File: src/rtl/puf_ctrl_pkg.sv
// Shared definitions for the PUF challenge/response link: session states and the ID handshake bytes.
// Also used by data_controller, which compares rx bytes against REQUEST_ID and muxes RESPONSE_ID.
package puf_ctrl_pkg;

   localparam logic [7:0] REQUEST_ID  = 8'hAA;
   localparam logic [7:0] RESPONSE_ID = 8'h55;

   typedef enum logic [3:0] {
      S_IDLE,
      S_SEND_ID,
      S_ID_WAIT,
      S_WAIT_CHAL,
      S_EVAL_START,
      S_EVAL_WAIT,
      S_POP,
      S_SEND_BYTE,
      S_BYTE_WAIT
   } session_state_t;

   // States in which the tx mux must point at the response FIFO
   function automatic logic is_resp_phase(input session_state_t s);
      return (s == S_POP) || (s == S_SEND_BYTE) || (s == S_BYTE_WAIT);
   endfunction

endpackage

File: src/rtl/puf_wait_timer.sv
// Load/expire down-counter bounding the challenge wait; o_expired is high while enabled at zero.
// Loaded with CYCLES-1 on session entry so expiry falls on the CYCLES-th enabled cycle.
module puf_wait_timer #(
   parameter int CYCLES = 16
) (
   input  logic clk,
   input  logic reset,
   input  logic i_load,
   input  logic i_en,
   output logic o_expired
);

   localparam int W = (CYCLES > 1) ? $clog2(CYCLES) : 1;

   logic [W-1:0] r_cnt;

   always_ff @(posedge clk or negedge reset) begin
      if (!reset) begin
         r_cnt <= '0;
      end else if (i_load) begin
         r_cnt <= W'(CYCLES - 1);
      end else if (i_en && (r_cnt != '0)) begin
         r_cnt <= r_cnt - W'(1);
      end
   end

   assign o_expired = i_en && (r_cnt == '0);

endmodule

File: src/rtl/puf_session_fsm.sv
// Sequences one PUF session: ID handshake, challenge capture, evaluation, RESP_BYTES FIFO bytes out.
// All outputs registered; CHALLENGE_TIMEOUT_EN adds an abandon-on-silence timer in WAIT_CHAL.
module puf_session_fsm
   import puf_ctrl_pkg::*;
#(
   parameter int RESP_BYTES     = 4,
   parameter int TIMEOUT_CYCLES = 1_000_000
) (
   input  logic clk,
   input  logic reset,
   input  logic rx_valid,
   input  logic id_requested,
   output logic store_challenge,
   output logic puf_start,
   input  logic puf_done,
   input  logic fifo_empty,
   output logic fifo_rd,
   output logic data_sel,
   output logic tx_start,
   input  logic tx_done,
   output logic busy,
   output logic rx_overrun,
   output logic timeout
);

   localparam int               CNT_W     = $clog2(RESP_BYTES + 1);
   localparam logic [CNT_W-1:0] LAST_BYTE = CNT_W'(RESP_BYTES - 1);

   session_state_t   r_state;
   session_state_t   w_next;
   logic [CNT_W-1:0] r_byte_cnt;
   logic             r_store, r_puf_start, r_fifo_rd, r_data_sel;
   logic             r_tx_start, r_busy, r_overrun, r_timeout;
   logic             w_store, w_fifo_rd, w_timeout, w_cnt_inc;
   logic             w_overrun_set, w_overrun_clr, w_expired;

`ifdef CHALLENGE_TIMEOUT_EN
   logic w_tmr_load;
   assign w_tmr_load = (r_state == S_ID_WAIT) && tx_done;

   puf_wait_timer #(
      .CYCLES (TIMEOUT_CYCLES)
   ) u_wait_timer (
      .clk       (clk),
      .reset     (reset),
      .i_load    (w_tmr_load),
      .i_en      (r_state == S_WAIT_CHAL),
      .o_expired (w_expired)
   );
`else
   logic w_unused_timeout;
   assign w_unused_timeout = (TIMEOUT_CYCLES != 0);
   assign w_expired        = 1'b0;
`endif

   always_comb begin
      w_next        = r_state;
      w_store       = 1'b0;
      w_fifo_rd     = 1'b0;
      w_timeout     = 1'b0;
      w_cnt_inc     = 1'b0;
      w_overrun_clr = 1'b0;
      // Only IDLE and WAIT_CHAL can consume a byte; anything else is lost
      w_overrun_set = rx_valid && (r_state != S_IDLE) && (r_state != S_WAIT_CHAL);
      case (r_state)
         S_IDLE: begin
            if (rx_valid && id_requested) begin
               w_next        = S_SEND_ID;
               w_overrun_clr = 1'b1;
            end
         end
         S_SEND_ID:    w_next = S_ID_WAIT;
         S_ID_WAIT:    if (tx_done) w_next = S_WAIT_CHAL;
         S_WAIT_CHAL: begin
            if (rx_valid) begin
               w_store = 1'b1;
               w_next  = S_EVAL_START;
            end else if (w_expired) begin
               w_timeout = 1'b1;
               w_next    = S_IDLE;
            end
         end
         S_EVAL_START: w_next = S_EVAL_WAIT;
         // A done coinciding with our own start pulse belongs to no evaluation of ours
         S_EVAL_WAIT:  if (puf_done && !r_puf_start) w_next = S_POP;
         S_POP: begin
            if (!fifo_empty) begin
               w_fifo_rd = 1'b1;
               w_next    = S_SEND_BYTE;
            end
         end
         S_SEND_BYTE:  w_next = S_BYTE_WAIT;
         S_BYTE_WAIT: begin
            if (tx_done) begin
               w_cnt_inc = 1'b1;
               w_next    = (r_byte_cnt == LAST_BYTE) ? S_IDLE : S_POP;
            end
         end
         default:      w_next = S_IDLE;
      endcase
   end

   always_ff @(posedge clk or negedge reset) begin
      if (!reset) begin
         r_state     <= S_IDLE;
         r_byte_cnt  <= '0;
         r_store     <= 1'b0;
         r_puf_start <= 1'b0;
         r_fifo_rd   <= 1'b0;
         r_data_sel  <= 1'b0;
         r_tx_start  <= 1'b0;
         r_busy      <= 1'b0;
         r_overrun   <= 1'b0;
         r_timeout   <= 1'b0;
      end else begin
         r_state <= w_next;
         if (r_state == S_IDLE) begin
            r_byte_cnt <= '0;
         end else if (w_cnt_inc) begin
            r_byte_cnt <= r_byte_cnt + CNT_W'(1);
         end
         r_store     <= w_store;
         r_puf_start <= (r_state == S_EVAL_START);
         r_fifo_rd   <= w_fifo_rd;
         r_tx_start  <= (r_state == S_SEND_ID) || (r_state == S_SEND_BYTE);
         // Follows the next state so the mux settles before the matching tx_start
         r_data_sel  <= is_resp_phase(w_next);
         r_busy      <= (w_next != S_IDLE);
         r_timeout   <= w_timeout;
         if (w_overrun_set) begin
            r_overrun <= 1'b1;
         end else if (w_overrun_clr) begin
            r_overrun <= 1'b0;
         end
      end
   end

   assign store_challenge = r_store;
   assign puf_start       = r_puf_start;
   assign fifo_rd         = r_fifo_rd;
   assign data_sel        = r_data_sel;
   assign tx_start        = r_tx_start;
   assign busy            = r_busy;
   assign rx_overrun      = r_overrun;
   assign timeout         = r_timeout;

endmodule

File: config.mk
export PLATFORM = asap7
export DESIGN_NAME = puf_session_fsm
export DESIGN_NICKNAME = d
export VERILOG_FILES = /design/src/rtl/puf_ctrl_pkg.sv /design/src/rtl/puf_wait_timer.sv /design/src/rtl/puf_session_fsm.sv
export SDC_FILE = /design/constraint.sdc
export NUM_CORES = 1
export LEC_CHECK = 0
export BUFFER_PORTS_ARGS = -buffer_cell BUFx2_ASAP7_75t_R
export CAP_MARGIN = 25
export CORE_AREA = 1 1 5.7 5.9
export CORNER = BC
export DETAILED_ROUTE_END_ITERATION = 8
export DIE_AREA = 0 0 6.7 6.9
export PLACE_DENSITY = 0.79
export SETUP_SLACK_MARGIN = 50.0
export SLEW_MARGIN = 20
export SYNTH_ARGS = -nofsm -noshare
export SYNTH_HDL_FRONTEND = slang
export SYNTH_SLANG_ARGS = --single-unit
export TNS_END_PERCENT = 20
File: constraint.sdc
# times in ps, capacitances in fF
create_clock -name clk -period 230 [get_ports clk]
set_input_delay 46 -clock clk [delete_from_list [all_inputs] [get_ports clk]]
set_output_delay 46 -clock clk [all_outputs]
set_load 5 [all_outputs]
# Yosys cells after proc, flatten, opt, wreduce, memory -nomap -nowiden

Cells that the tools add are included.
Widths: inputs -> output; s select.

Flip-flop bits (word level): 14
Bits in latches: 0
Bits in writable memories: 0
Bits in read-only memories: 0
Bits of input ports: 7
Word-level logic and storage cells: 56
Memories kept: 0

Add/sub/neg operators: 1
Multiply operators: 0
Divide/modulo/power cells: 0
Order comparisons: 0
Eq/ne operators: 13
Shift operators: 0
Multiplexer cells: 20
Bitwise logic cells: 0
Reduce and logical (&&, ||, !) cells: 13

Operator list:

| kind                | count |
|---|---|
| $pmux 4 s9          | 1 |
| $eq 4x3->1 const B  | 6 |
| $mux 4              | 6 |
| $mux 1              | 10 |
| $mux 3              | 3 |
| $eq 4x2->1 const B  | 2 |
| $eq 4x4->1 const B  | 2 |
| $reduce_bool 4->1   | 2 |
| $eq 4x1->1 const B  | 1 |
| $logic_and 1x1->1   | 4 |
| $logic_not 4->1     | 1 |
| $ne 4x2->1 const B  | 1 |
| $reduce_bool 2->1   | 2 |
| $add 3x1->3 const B | 1 |
| $eq 3x2->1 const B  | 1 |
| $logic_or 1x1->1    | 3 |
| $logic_not 1->1     | 1 |

# Logic depth before layout (Yosys ltp)

Gate-level depths: netlist of the first run.

Depth in word-level cells: 7
Depth in mapped cells: 6
Gate-level depth less buffers: 5

# Least setup slack after synthesis of the first run

No wires, ideal clock.

Path kind: register -> register
Start point: reg r_state[0]
End point: reg r_busy, in the netlist busy
Setup time: 14.5 ps
Data arrival time: 158.2 ps
Data required time: 215.5 ps
Path slack: 57.2 ps
Stages on the path, launching flop included: 6
Period minus slack after synthesis: 172.8 ps
Cells stage by stage: DFFASRHQNx1 AND3x2 AND3x2 AO221x1 AO21x2 OR4x2

Longest elaborated chain between the ends: 3
Elaborated cells between the ends (all ways): 17

Ends and longest elaborated chain:

| item                                     | RTL line               | source |
|---|---|---|
| from (decl)                              | puf_session_fsm.sv:29  | `session_state_t r_state;` |
| from (signal assigned)                   | puf_session_fsm.sv:116 | `r_state <= w_next;` |
| $eq 4x4->1, or another cell as far along | puf_session_fsm.sv:65  | `case (r_state)` |
| $pmux 4 s9 *                             | puf_session_fsm.sv:65  |  |
| named net w_next[1]                      | puf_session_fsm.sv:30  | `session_state_t w_next;` |
| $reduce_bool 4->1 *                      | puf_session_fsm.sv:128 | `r_busy <= (w_next != S_IDLE);` |
| to (signal assigned)                     | puf_session_fsm.sv:128 |  |
| to (decl)                                | puf_session_fsm.sv:33  | `logic r_tx_start, r_busy, r_overrun, r_timeout;` |

The timed path passes the listed nets; every way through them passes the cells marked *.
A chain may end at the register's enable or synchronous reset.

# Worst setup path after layout of the first run

Start point: reg r_state[2]
End point: reg r_busy, in the netlist busy

Same word-level chain as after synthesis.

==> results.sh, run 1 <==
export IMPL_outcome="complete, no violations"
export IMPL_fin_skew_ps=2.11
export IMPL_worstSetupPathType="reg2reg"
export IMPL_min_period_ps=174
export IMPL_intPower_mw=0.260
export IMPL_ys_types=29
export IMPL_cts_tree="done"
export IMPL_maxSlewViolCount=0
export IMPL_finish_net_count=124
export IMPL_vias=852
export IMPL_ys_flop_type="DFFASRHQNx1"
export IMPL_ios=15
export IMPL_wirelength_microns=191
export IMPL_hold_path_class="in2async"
export IMPL_drtIter0Drc=7
export IMPL_fin_hold_ws_ps=17.0
export IMPL_die_h_microns=6.90
export IMPL_timing_final_crit_share_pct=75.8
export IMPL_synth_area_top_cells="DFFASRHQNx1 (47%), AND3x1 (7.0%), INVx1 (6.6%)"
export IMPL_cts_buffer_depth=2
export IMPL_setup_viol_count_final=0
export IMPL_root_buffer="BUFx2"
export IMPL_critPathMaxFanout=10
export IMPL_dieArea_sq_um=46.2
export IMPL_stdcell_count=149
export IMPL_multiInputGateArea_sq_um=4.71
export IMPL_synth_seq_cells=14
export IMPL_grt_pass1_vias=807
export IMPL_ys_warnings_count=1
export IMPL_yosysTopAreaCell="DFFASRHQNx1"
export IMPL_clockPowerShare_pct=10.5
export IMPL_avgSynthCellArea_sq_um=0.134
export IMPL_clock_sinks=14
export IMPL_clk_latency_ps=31
export IMPL_synth_top_cell_area_share_pct=47.1
export IMPL_grt_max_degree=15
export IMPL_grt_first_pass_wirelength_microns=346
export IMPL_cp_slowest_cell="DFFASRHQNx1"
export IMPL_dp_cells=140
export IMPL_pwr_share_seq_pct=30.2
export IMPL_switchingPower_mw=0.172
export IMPL_die_x_microns=6.70
export IMPL_cp_data_required_time_ps=257
export IMPL_numCtsBuffers=3
export IMPL_yosysMostFrequentCell="INVx1"
export IMPL_yosysSeqAreaShare_pct=47.1
export IMPL_rows=17
export IMPL_timing_critical_path_mode_cell="OR4x2"
export IMPL_drive_gt1_share_pct=35.7
export IMPL_place_congestion=0.490
export IMPL_crit_buf_inv=1
export IMPL_diodes=0
export IMPL_h_tree_depth=1
export IMPL_utilization_pct=67.4
export IMPL_path_clk_slew_ps=18
export IMPL_synthToLayoutAreaGrowth_pct=27.4
export IMPL_wl_per_cell_microns=1.28
export IMPL_finalHoldViolCount=0
export IMPL_timing_fmax_mhz=5740
export IMPL_r2r_end="busy"
export IMPL_grt_overflow=0
export IMPL_seqCellArea_sq_um=5.31
export IMPL_rsz0062_at_grt="no"
export IMPL_ant_nets=0
export IMPL_startpoint_type="flip-flop"
export IMPL_async_flop_share_pct=100
export IMPL_power_density_nw_per_um2=30100
export IMPL_r2r_slack_ps=56
export IMPL_pre_cts_slack_ps=45.0
export IMPL_syn_area_sq_um=11.3
export IMPL_syn_inst=84
export IMPL_core_area_sq_um=21.3
export IMPL_combPwrFrac_pct=59.4
export IMPL_slew_headroom_pct=86.0
export IMPL_drc=0
export IMPL_synthTopCellsByCount="INVx1 (17), DFFASRHQNx1 (14), AND3x1 (9)"
export IMPL_fillers=117
export IMPL_crit_chain="BUFx3 -> AND3x1 -> OA211x2 -> OR4x2 -> OR4x2"
export IMPL_worstMarginPinSlew_ps=44.8
export IMPL_critical_path_max_stage_delay_ps=50
export IMPL_gr_usage_all_layers_pct=5.86
export IMPL_finalSetupTns_ps=0
export IMPL_critPathCaptureType="flip-flop"
export IMPL_p_leak_nw=7.17
export IMPL_cap_violations=0
export IMPL_dr_pass1_iters=2
export IMPL_dp_hpwl_microns=144
export IMPL_rr_worst_depth=5
export IMPL_start_util_pct=52.9
export IMPL_timing_rr_start="r_state[2]"
export IMPL_port_buffers=13
export IMPL_sw_frac_of_total_pct=39.7
export IMPL_vias_per_cell=5.72
export IMPL_vdd_ir_drop_max_uv=9430
export IMPL_fin_ws_ps=55.7
export IMPL_arrival_ps=202
export IMPL_critPathTopFamily="simple AND/OR/NAND/NOR gates"
-- logic make-up (layout without fill, tap and decap cells) --
kind of cell | after synthesis | after routing | synth area share, %
flip-flops | 14 | 14 | 47.1
XOR/XNOR | 1 | 1 | 1.42
AO/OA/AOI/OAI | 16 | 16 | 15.8
buffers and inverters | 23 | 41 | 11.3
AND/OR/NAND/NOR | 28 | 28 | 23.7
other | 2 | 15 | 0.776
-- layout make-up --
type	instances	share of cell area (%)
Tie cell	15	4.57
Clock buffer	3	1.52
Timing Repair Buffer	20	11.7
Multi-Input combinational cell	45	32.8
Tap cell	34	6.90
Inverter	18	5.58
Sequential cell	14	37.0
-- per-stage QoR --
stage | total power [mW] | area, sq um
2_1_floorplan | 0.331 | 11.8
3_3_place_gp | 0.355 | 13.4
3_5_place_dp | 0.358 | 13.4
4_1_cts | 0.417 | 14.1
5_1_grt | 0.449 | 14.4
6_report | 0.432 | 14.4
-- flip-flops by register name (all words and copies together), names as in the netlist --
register,flops
fifo_rd,1
r_byte_cnt,3
tx_start,1
r_state,4
puf_start,1
rx_overrun,1
data_sel,1
busy,1
store_challenge,1
-- power by group through the flow --
stage / clock, mW / combinational, mW / sequential, mW
detailed placement: 0 / 0.213 / 0.144
CTS: 0.0459 / 0.237 / 0.134
finish: 0.0452 / 0.256 / 0.130
floorplan: 0 / 0.194 / 0.136
global route: 0.0491 / 0.268 / 0.132
global placement: 0 / 0.211 / 0.144
-- cell usage in the layout (no fill, tap or decap), drive strengths merged --
cell type / n
BUF: 23
INV: 18
DFFASRHQN: 14
TIEHI: 14
AND3: 11
AO21: 5
NOR2: 4
OA211: 3
AND2: 2
NAND2: 2
AND4: 2
AND5: 2
OR4: 2
OA21: 2
AO32: 2
OR3: 2
AO221: 1
XNOR2: 1
OR2: 1
AOI21: 1
OAI22: 1
AO22: 1
TIELO: 1
-- repair_timing --
item	4_1_cts	5_1_grt
pin swaps	0	0
hold buffers	0	0
resized for setup	0	1
endpoints found under the hold margin	0	0
setup buffers	4	2
setup endpoints to repair	1	1
-- metal layers --
layer | up-vias | GRT usage [%] | routed length, microns
M1 | 328 | - | -
M7 | - | 0 | 0
M2 | 460 | 12.8 | 69
M6 | 0 | 0 | 0
M3 | 51 | 11.1 | 97
M4 | 13 | 2.36 | 16
M5 | 0 | 2.61 | 8
-- worst max-delay path by stage --
| stage | from | end | slack (ps) | cells after the start |
|---|---|---|---|---|
| after detailed placement | r_state[3] | busy | 45 | 5 |
| final | r_state[2] | busy | 56 | 5 |
| after CTS | r_state[1] | busy | 51 | 5 |
| after global placement | r_state[3] | busy | 49 | 5 |
| after global routing | r_state[0] | busy | 52 | 6 |
| after floorplan | r_state[0] | busy | 57 | 5 |
(Power assumes the default switching activity.)
==> run 2: changes to the inputs <==
--- a/config.mk
+++ b/config.mk
@@ -7,11 +7,11 @@
 export LEC_CHECK = 0
 export BUFFER_PORTS_ARGS = -buffer_cell BUFx2_ASAP7_75t_R
 export CAP_MARGIN = 25
-export CORE_AREA = 1 1 5.7 5.9
+export CORE_AREA = 1 1 5.9 6.1
 export CORNER = BC
 export DETAILED_ROUTE_END_ITERATION = 8
-export DIE_AREA = 0 0 6.7 6.9
-export PLACE_DENSITY = 0.79
+export DIE_AREA = 0 0 6.9 7.1
+export PLACE_DENSITY = 0.77
 export SETUP_SLACK_MARGIN = 50.0
 export SLEW_MARGIN = 20
 export SYNTH_ARGS = -nofsm -noshare
==> constraint.sdc (replaced) <==
# times in ps, capacitances in fF
create_clock -name clk -period 160 [get_ports clk]
set_input_delay 32 -clock clk [delete_from_list [all_inputs] [get_ports clk]]
set_output_delay 32 -clock clk [all_outputs]
set_load 5 [all_outputs]
==> run 2 against run 1 <==
The run now ends with setup timing unresolved; core utilization is 2.8 points lower; combinational power is 64% higher; maximum frequency is 0.42% higher; sequential power is 45% higher; design area is 6.2% higher; flip-flop and latch count stayed put; critical path type unchanged.
==> results.sh, run 2 (synthesis gave the netlist of run 1 again) <==
export IMPL_outcome="complete, but fails checks"
export IMPL_violations="setup timing"
export IMPL_die_h_microns=7.10
export IMPL_grt_overflow=0
export IMPL_critPathCaptureType="flip-flop"
export IMPL_diodes=0
export IMPL_crit_chain="AND3x2 -> AND3x2 -> AO221x1 -> AO21x2 -> OR4x2"
export IMPL_grt_pass1_vias=849
export IMPL_stdcell_count=160
export IMPL_holdBufCountCts=0
export IMPL_fin_ws_ps=-13.6
export IMPL_maxSlewViolCount=0
export IMPL_seqCellArea_sq_um=5.31
export IMPL_gr_usage_all_layers_pct=5.76
export IMPL_power_density_nw_per_um2=44100
export IMPL_clock_sinks=14
export IMPL_min_period_ps=174
export IMPL_reg_top3="r_state: 4 flops, r_byte_cnt: 3 flops"
export IMPL_vias=910
export IMPL_p_leak_nw=8.02
export IMPL_setup_viol_count_final=3
export IMPL_finish_net_count=133
export IMPL_drtIter0Drc=34
export IMPL_regMostFlops="r_state"
export IMPL_startpoint_type="flip-flop"
export IMPL_wl_per_cell_microns=1.36
export IMPL_fin_hold_ws_ps=4.11
export IMPL_dr_pass1_iters=2
export IMPL_rsz0062_at_grt="yes"
export IMPL_start_util_pct=47.7
export IMPL_h_tree_depth=1
export IMPL_cts_buffer_depth=2
export IMPL_die_x_microns=6.90
export IMPL_final_cell_mix="BUFx3 (21), INVx1 (15), DFFASRHQNx1 (14), TIEHIx1 (14)"
export IMPL_cp_slowest_cell="DFFASRHQNx1"
export IMPL_cap_violations=0
export IMPL_r2r_slack_ps=-14
export IMPL_timing_final_crit_share_pct=108
export IMPL_grt_busiest_layer="M3"
export IMPL_finalSetupTns_ps=-20.8
export IMPL_vias_per_cell=5.69
export IMPL_use_m4_pct=2.00
export IMPL_grt_first_pass_wirelength_microns=353
export IMPL_vdd_ir_drop_max_uv=13900
export IMPL_fin_skew_ps=1.68
export IMPL_root_buffer="BUFx2"
export IMPL_worstSetupPathType="reg2reg"
export IMPL_drc=0
export IMPL_worstMarginPinSlew_ps=46.7
export IMPL_cts_tree="done"
export IMPL_timing_fmax_mhz=5760
export IMPL_final_common_cell="BUFx3"
export IMPL_synthToLayoutAreaGrowth_pct=35.3
export IMPL_grt_max_degree=15
export IMPL_place_congestion=0.472
export IMPL_clk_latency_ps=30
export IMPL_arrival_ps=200
export IMPL_numCtsBuffers=3
export IMPL_use_m2_pct=11.0
export IMPL_use_m3_pct=12.2
export IMPL_dieArea_sq_um=49.0
export IMPL_rows=18
export IMPL_core_area_sq_um=23.6
export IMPL_slew_headroom_pct=85.4
export IMPL_wirelength_microns=218
export IMPL_pre_cts_slack_ps=-11.1
export IMPL_path_clk_slew_ps=17
export IMPL_critical_path_max_stage_delay_ps=60
export IMPL_hold_path_class="in2async"
export IMPL_critPathMaxFanout=6
export IMPL_dp_cells=153
export IMPL_timing_critical_path_mode_cell="AND3x2"
export IMPL_ant_nets=0
export IMPL_dp_hpwl_microns=159
export IMPL_multiInputGateArea_sq_um=4.61
export IMPL_largest_reg_flops=4
export IMPL_drive_gt1_share_pct=41.9
export IMPL_ios=15
export IMPL_fillers=134
export IMPL_finalHoldViolCount=0
export IMPL_port_buffers=13
export IMPL_cp_data_required_time_ps=186
export IMPL_rr_worst_depth=5
==> run 2: cell types whose count changed in the layout (fill, tap and decap cells not counted), sizes merged <==
cell | before | now
BUF | 23 | 32
==> run 2: per-layer routing <==
metal	wire, microns	vias up
M1	-	346
M7	0	-
M5	12	0
M3	111	59
M4	17	13
M6	0	0
M2	76	492
==> run 2: layout make-up <==
cell class / count / share of cell area (%)
inverters: 18 / 5.54
clock buffers: 3 / 1.43
repair buffers: 29 / 16.8
tie cells: 15 / 4.30
multi-input cells: 45 / 30.2
well taps: 36 / 6.88
flip-flops and latches: 14 / 34.8
==> run 2: stage by stage <==
step	utilization (%)	total power, mW	cell area, sq um
6_report	64.6	0.673	15.3
5_1_grt	64.6	0.695	15.3
4_1_cts	63.5	0.654	15.0
3_5_place_dp	61.3	0.566	14.5
3_3_place_gp	61.3	0.563	14.5
2_1_floorplan	-	0.475	11.8
==> run 2: what timing repair did <==
item / CTS / global route
setup buffers: 2 / 2
cloned: 0 / 0
pin swaps: 17 / 8
resized for setup: 9 / 2
setup endpoints to repair: 21 / 21
==> run 2: worst paths after layout <==
| check | startpoint | to |
|---|---|---|
| setup / recovery | r_state[1] | busy |
| hold / removal | reset | r_byte_cnt[1] |
| setup reg to reg | r_state[1] | busy |
| hold reg to reg | r_byte_cnt[2] | r_byte_cnt[2] |
| max in group asynchronous | reset | tx_start |
| min in group clk | fifo_empty | fifo_rd |
==> run 2: power breakdown <==
group          total [mW]  leakage, nW  switching, mW  internal [mW]
registers           0.188         1.52         0.0272          0.161
logic               0.420         6.37          0.193          0.227
clock network      0.0647        0.130         0.0393         0.0255
total               0.673         8.02          0.260          0.413
==> run 2: critical path, delay by kind of cell (launching register included) <==
| family | cells | cell delay [ps] |
|---|---|---|
| simple gates | 3 | 65 |
| compound gates | 2 | 44 |
| flops | 1 | 60 |
==> run 3: changes to the inputs <==
--- a/config.mk
+++ b/config.mk
@@ -5,13 +5,14 @@
 export SDC_FILE = /design/constraint.sdc
 export NUM_CORES = 1
 export LEC_CHECK = 0
-export BUFFER_PORTS_ARGS = -buffer_cell BUFx2_ASAP7_75t_R
 export CAP_MARGIN = 25
-export CORE_AREA = 1 1 5.9 6.1
+export CORE_AREA = 1 1 5.7 5.9
 export CORNER = BC
 export DETAILED_ROUTE_END_ITERATION = 8
-export DIE_AREA = 0 0 6.9 7.1
-export PLACE_DENSITY = 0.77
+export DIE_AREA = 0 0 6.7 6.9
+export DONT_BUFFER_PORTS = 1
+export PLACE_DENSITY = 0.75
+export REMOVE_ABC_BUFFERS = 1
 export SETUP_SLACK_MARGIN = 50.0
 export SLEW_MARGIN = 20
 export SYNTH_ARGS = -nofsm -noshare
==> run 3 against run 2 <==
Sequential power grew 5%; sequential share of layout area grew 2.0 points; core utilization is 3.1 points higher; count of clock-buffer cells in the layout is 1 higher; power rose by 1.4%; the run still ends with setup timing unresolved; critical path depth unchanged; non-clock buffer count fell by 11; design area shrank 5.4%; worst hold slack worse by 2.3 ps; maximum frequency grew 0.74%; global-route usage grew 0.30 points; cell count shrank 7.5%.
==> results.sh, run 3 (synthesis gave the netlist of run 1 again) <==
export IMPL_worstMarginPinSlew_ps=46.0
export IMPL_arrival_ps=200
export IMPL_critPathMaxFanout=7
export IMPL_dr_pass1_iters=2
export IMPL_r2r_end="busy"
export IMPL_wirelength_microns=205
export IMPL_die_x_microns=6.70
export IMPL_r2r_slack_ps=-12
export IMPL_clockPowerShare_pct=14.3
export IMPL_finalSetupTns_ps=-18.5
export IMPL_total_power_mw=0.682
export IMPL_intPower_mw=0.425
export IMPL_utilization_pct=67.7
export IMPL_port_buffers=0
export IMPL_pwr_share_seq_pct=29.0
export IMPL_gr_usage_all_layers_pct=6.07
export IMPL_sw_frac_of_total_pct=37.7
export IMPL_place_congestion=0.503
export IMPL_slew_headroom_pct=85.6
export IMPL_finalHoldViolCount=0
export IMPL_min_period_ps=172
export IMPL_worstSetupPathType="reg2reg"
export IMPL_core_area_sq_um=21.3
export IMPL_critPathLaunch="r_state[0]"
export IMPL_cp_data_required_time_ps=188
export IMPL_h_tree_depth=1
export IMPL_combPwrFrac_pct=56.7
export IMPL_reg_top3="r_state: 4 flops, r_byte_cnt: 3 flops"
export IMPL_drtIter0Drc=15
export IMPL_outcome="complete, but fails checks"
export IMPL_vias=813
export IMPL_violations="setup timing"
export IMPL_critPathCaptureType="flip-flop"
export IMPL_finish_net_count=122
export IMPL_diodes=0
export IMPL_cap_violations=0
export IMPL_rows=17
export IMPL_fin_skew_ps=2.20
export IMPL_power_density_nw_per_um2=47300
export IMPL_vdd_ir_drop_max_uv=15200
export IMPL_setup_viol_count_final=4
export IMPL_die_h_microns=6.90
export IMPL_cts_buffer_depth=2
export IMPL_final_common_cell="BUFx3"
export IMPL_grt_pass1_vias=812
export IMPL_root_buffer="BUFx2"
export IMPL_synthToLayoutAreaGrowth_pct=28.1
export IMPL_drc=0
export IMPL_timing_rr_start="r_state[0]"
export IMPL_cts_tree="done"
export IMPL_timing_fmax_mhz=5800
export IMPL_drive_gt1_share_pct=39.5
export IMPL_path_clk_slew_ps=19
export IMPL_ant_nets=0
export IMPL_largest_reg_flops=4
export IMPL_pre_cts_slack_ps=-9.85
export IMPL_clock_sinks=14
export IMPL_clk_latency_ps=31
export IMPL_hold_path_class="in2async"
export IMPL_switchingPower_mw=0.257
export IMPL_dieArea_sq_um=46.2
export IMPL_grt_overflow=0
export IMPL_rr_worst_depth=5
export IMPL_vias_per_cell=5.49
export IMPL_start_util_pct=52.9
export IMPL_grt_max_degree=15
export IMPL_final_cell_mix="BUFx3 (15), DFFASRHQNx1 (14), TIEHIx1 (14)"
export IMPL_timing_final_crit_share_pct=108
export IMPL_crit_end="busy"
export IMPL_dp_hpwl_microns=161
export IMPL_grt_first_pass_wirelength_microns=354
export IMPL_regMostFlops="r_state"
export IMPL_numCtsBuffers=3
export IMPL_startpoint_type="flip-flop"
export IMPL_fin_ws_ps=-12.3
export IMPL_rsz0062_at_grt="yes"
export IMPL_ios=15
export IMPL_p_leak_nw=7.30
export IMPL_wl_per_cell_microns=1.39
export IMPL_maxSlewViolCount=0
## run 3: routing by layer
layer  wire [microns]  up-vias  track usage (%)
M6                  0        0                0
M2                 69      436             12.4
M4                 19        9             2.36
M1                  -      325                -
M5                  8        0             2.34
M7                  0        -                0
M3                108       43             12.5
## run 3: repair_timing
action	CTS	global route
endpoints found under the setup margin	21	21
resized for setup	0	5
hold buffers	2	0
pin swaps	7	11
setup buffers	2	0
endpoints found under the hold margin	15	0
## run 3: power by group through the flow
| stage | Clock [mW] | Sequential [mW] | Combinational [mW] |
|---|---|---|---|
| 4_1_cts | 0.0991 | 0.194 | 0.385 |
| 2_1_floorplan | 0 | 0.210 | 0.247 |
| 6_report | 0.0973 | 0.198 | 0.387 |
| 5_1_grt | 0.103 | 0.201 | 0.403 |
| 3_5_place_dp | 0 | 0.198 | 0.366 |
| 3_3_place_gp | 0 | 0.198 | 0.362 |
## run 3: area by class of cell
class,instances,area [sq um]
fill,107,6.88
clock buffer,4,0.394
inverter,18,0.875
tap,34,0.991
multi-input combinational,45,4.61
tie,15,0.656
sequential,14,5.31
timing repair buffer,18,1.60
## run 3: worst min path at each step
stage / startpoint / to / slack (ps)
2_1_floorplan: reset / busy / 15
3_3_place_gp: reset / r_byte_cnt[1] / 15
3_5_place_dp: reset / r_byte_cnt[1] / 15
4_1_cts: reset / r_byte_cnt[1] / 2
5_1_grt: reset / r_byte_cnt[1] / 0.2
6_report: reset / r_byte_cnt[1] / 2
## run 3: per-stage QoR
step	std cells	hold slack (ps)	cell area, sq um
3_5_place_dp	140	15.3	13.6
2_1_floorplan	92	15.1	11.4
3_3_place_gp	140	15.3	13.6
6_report	148	1.79	14.4
4_1_cts	148	2.32	14.4
5_1_grt	148	0.210	14.4
## run 3: worst max-delay path: stages (launching register included)
cell	delay (ps)
DFFASRHQNx1	61
AND3x2	23
AND3x2	13
AO221x1	24
AO21x2	20
OR4x2	27
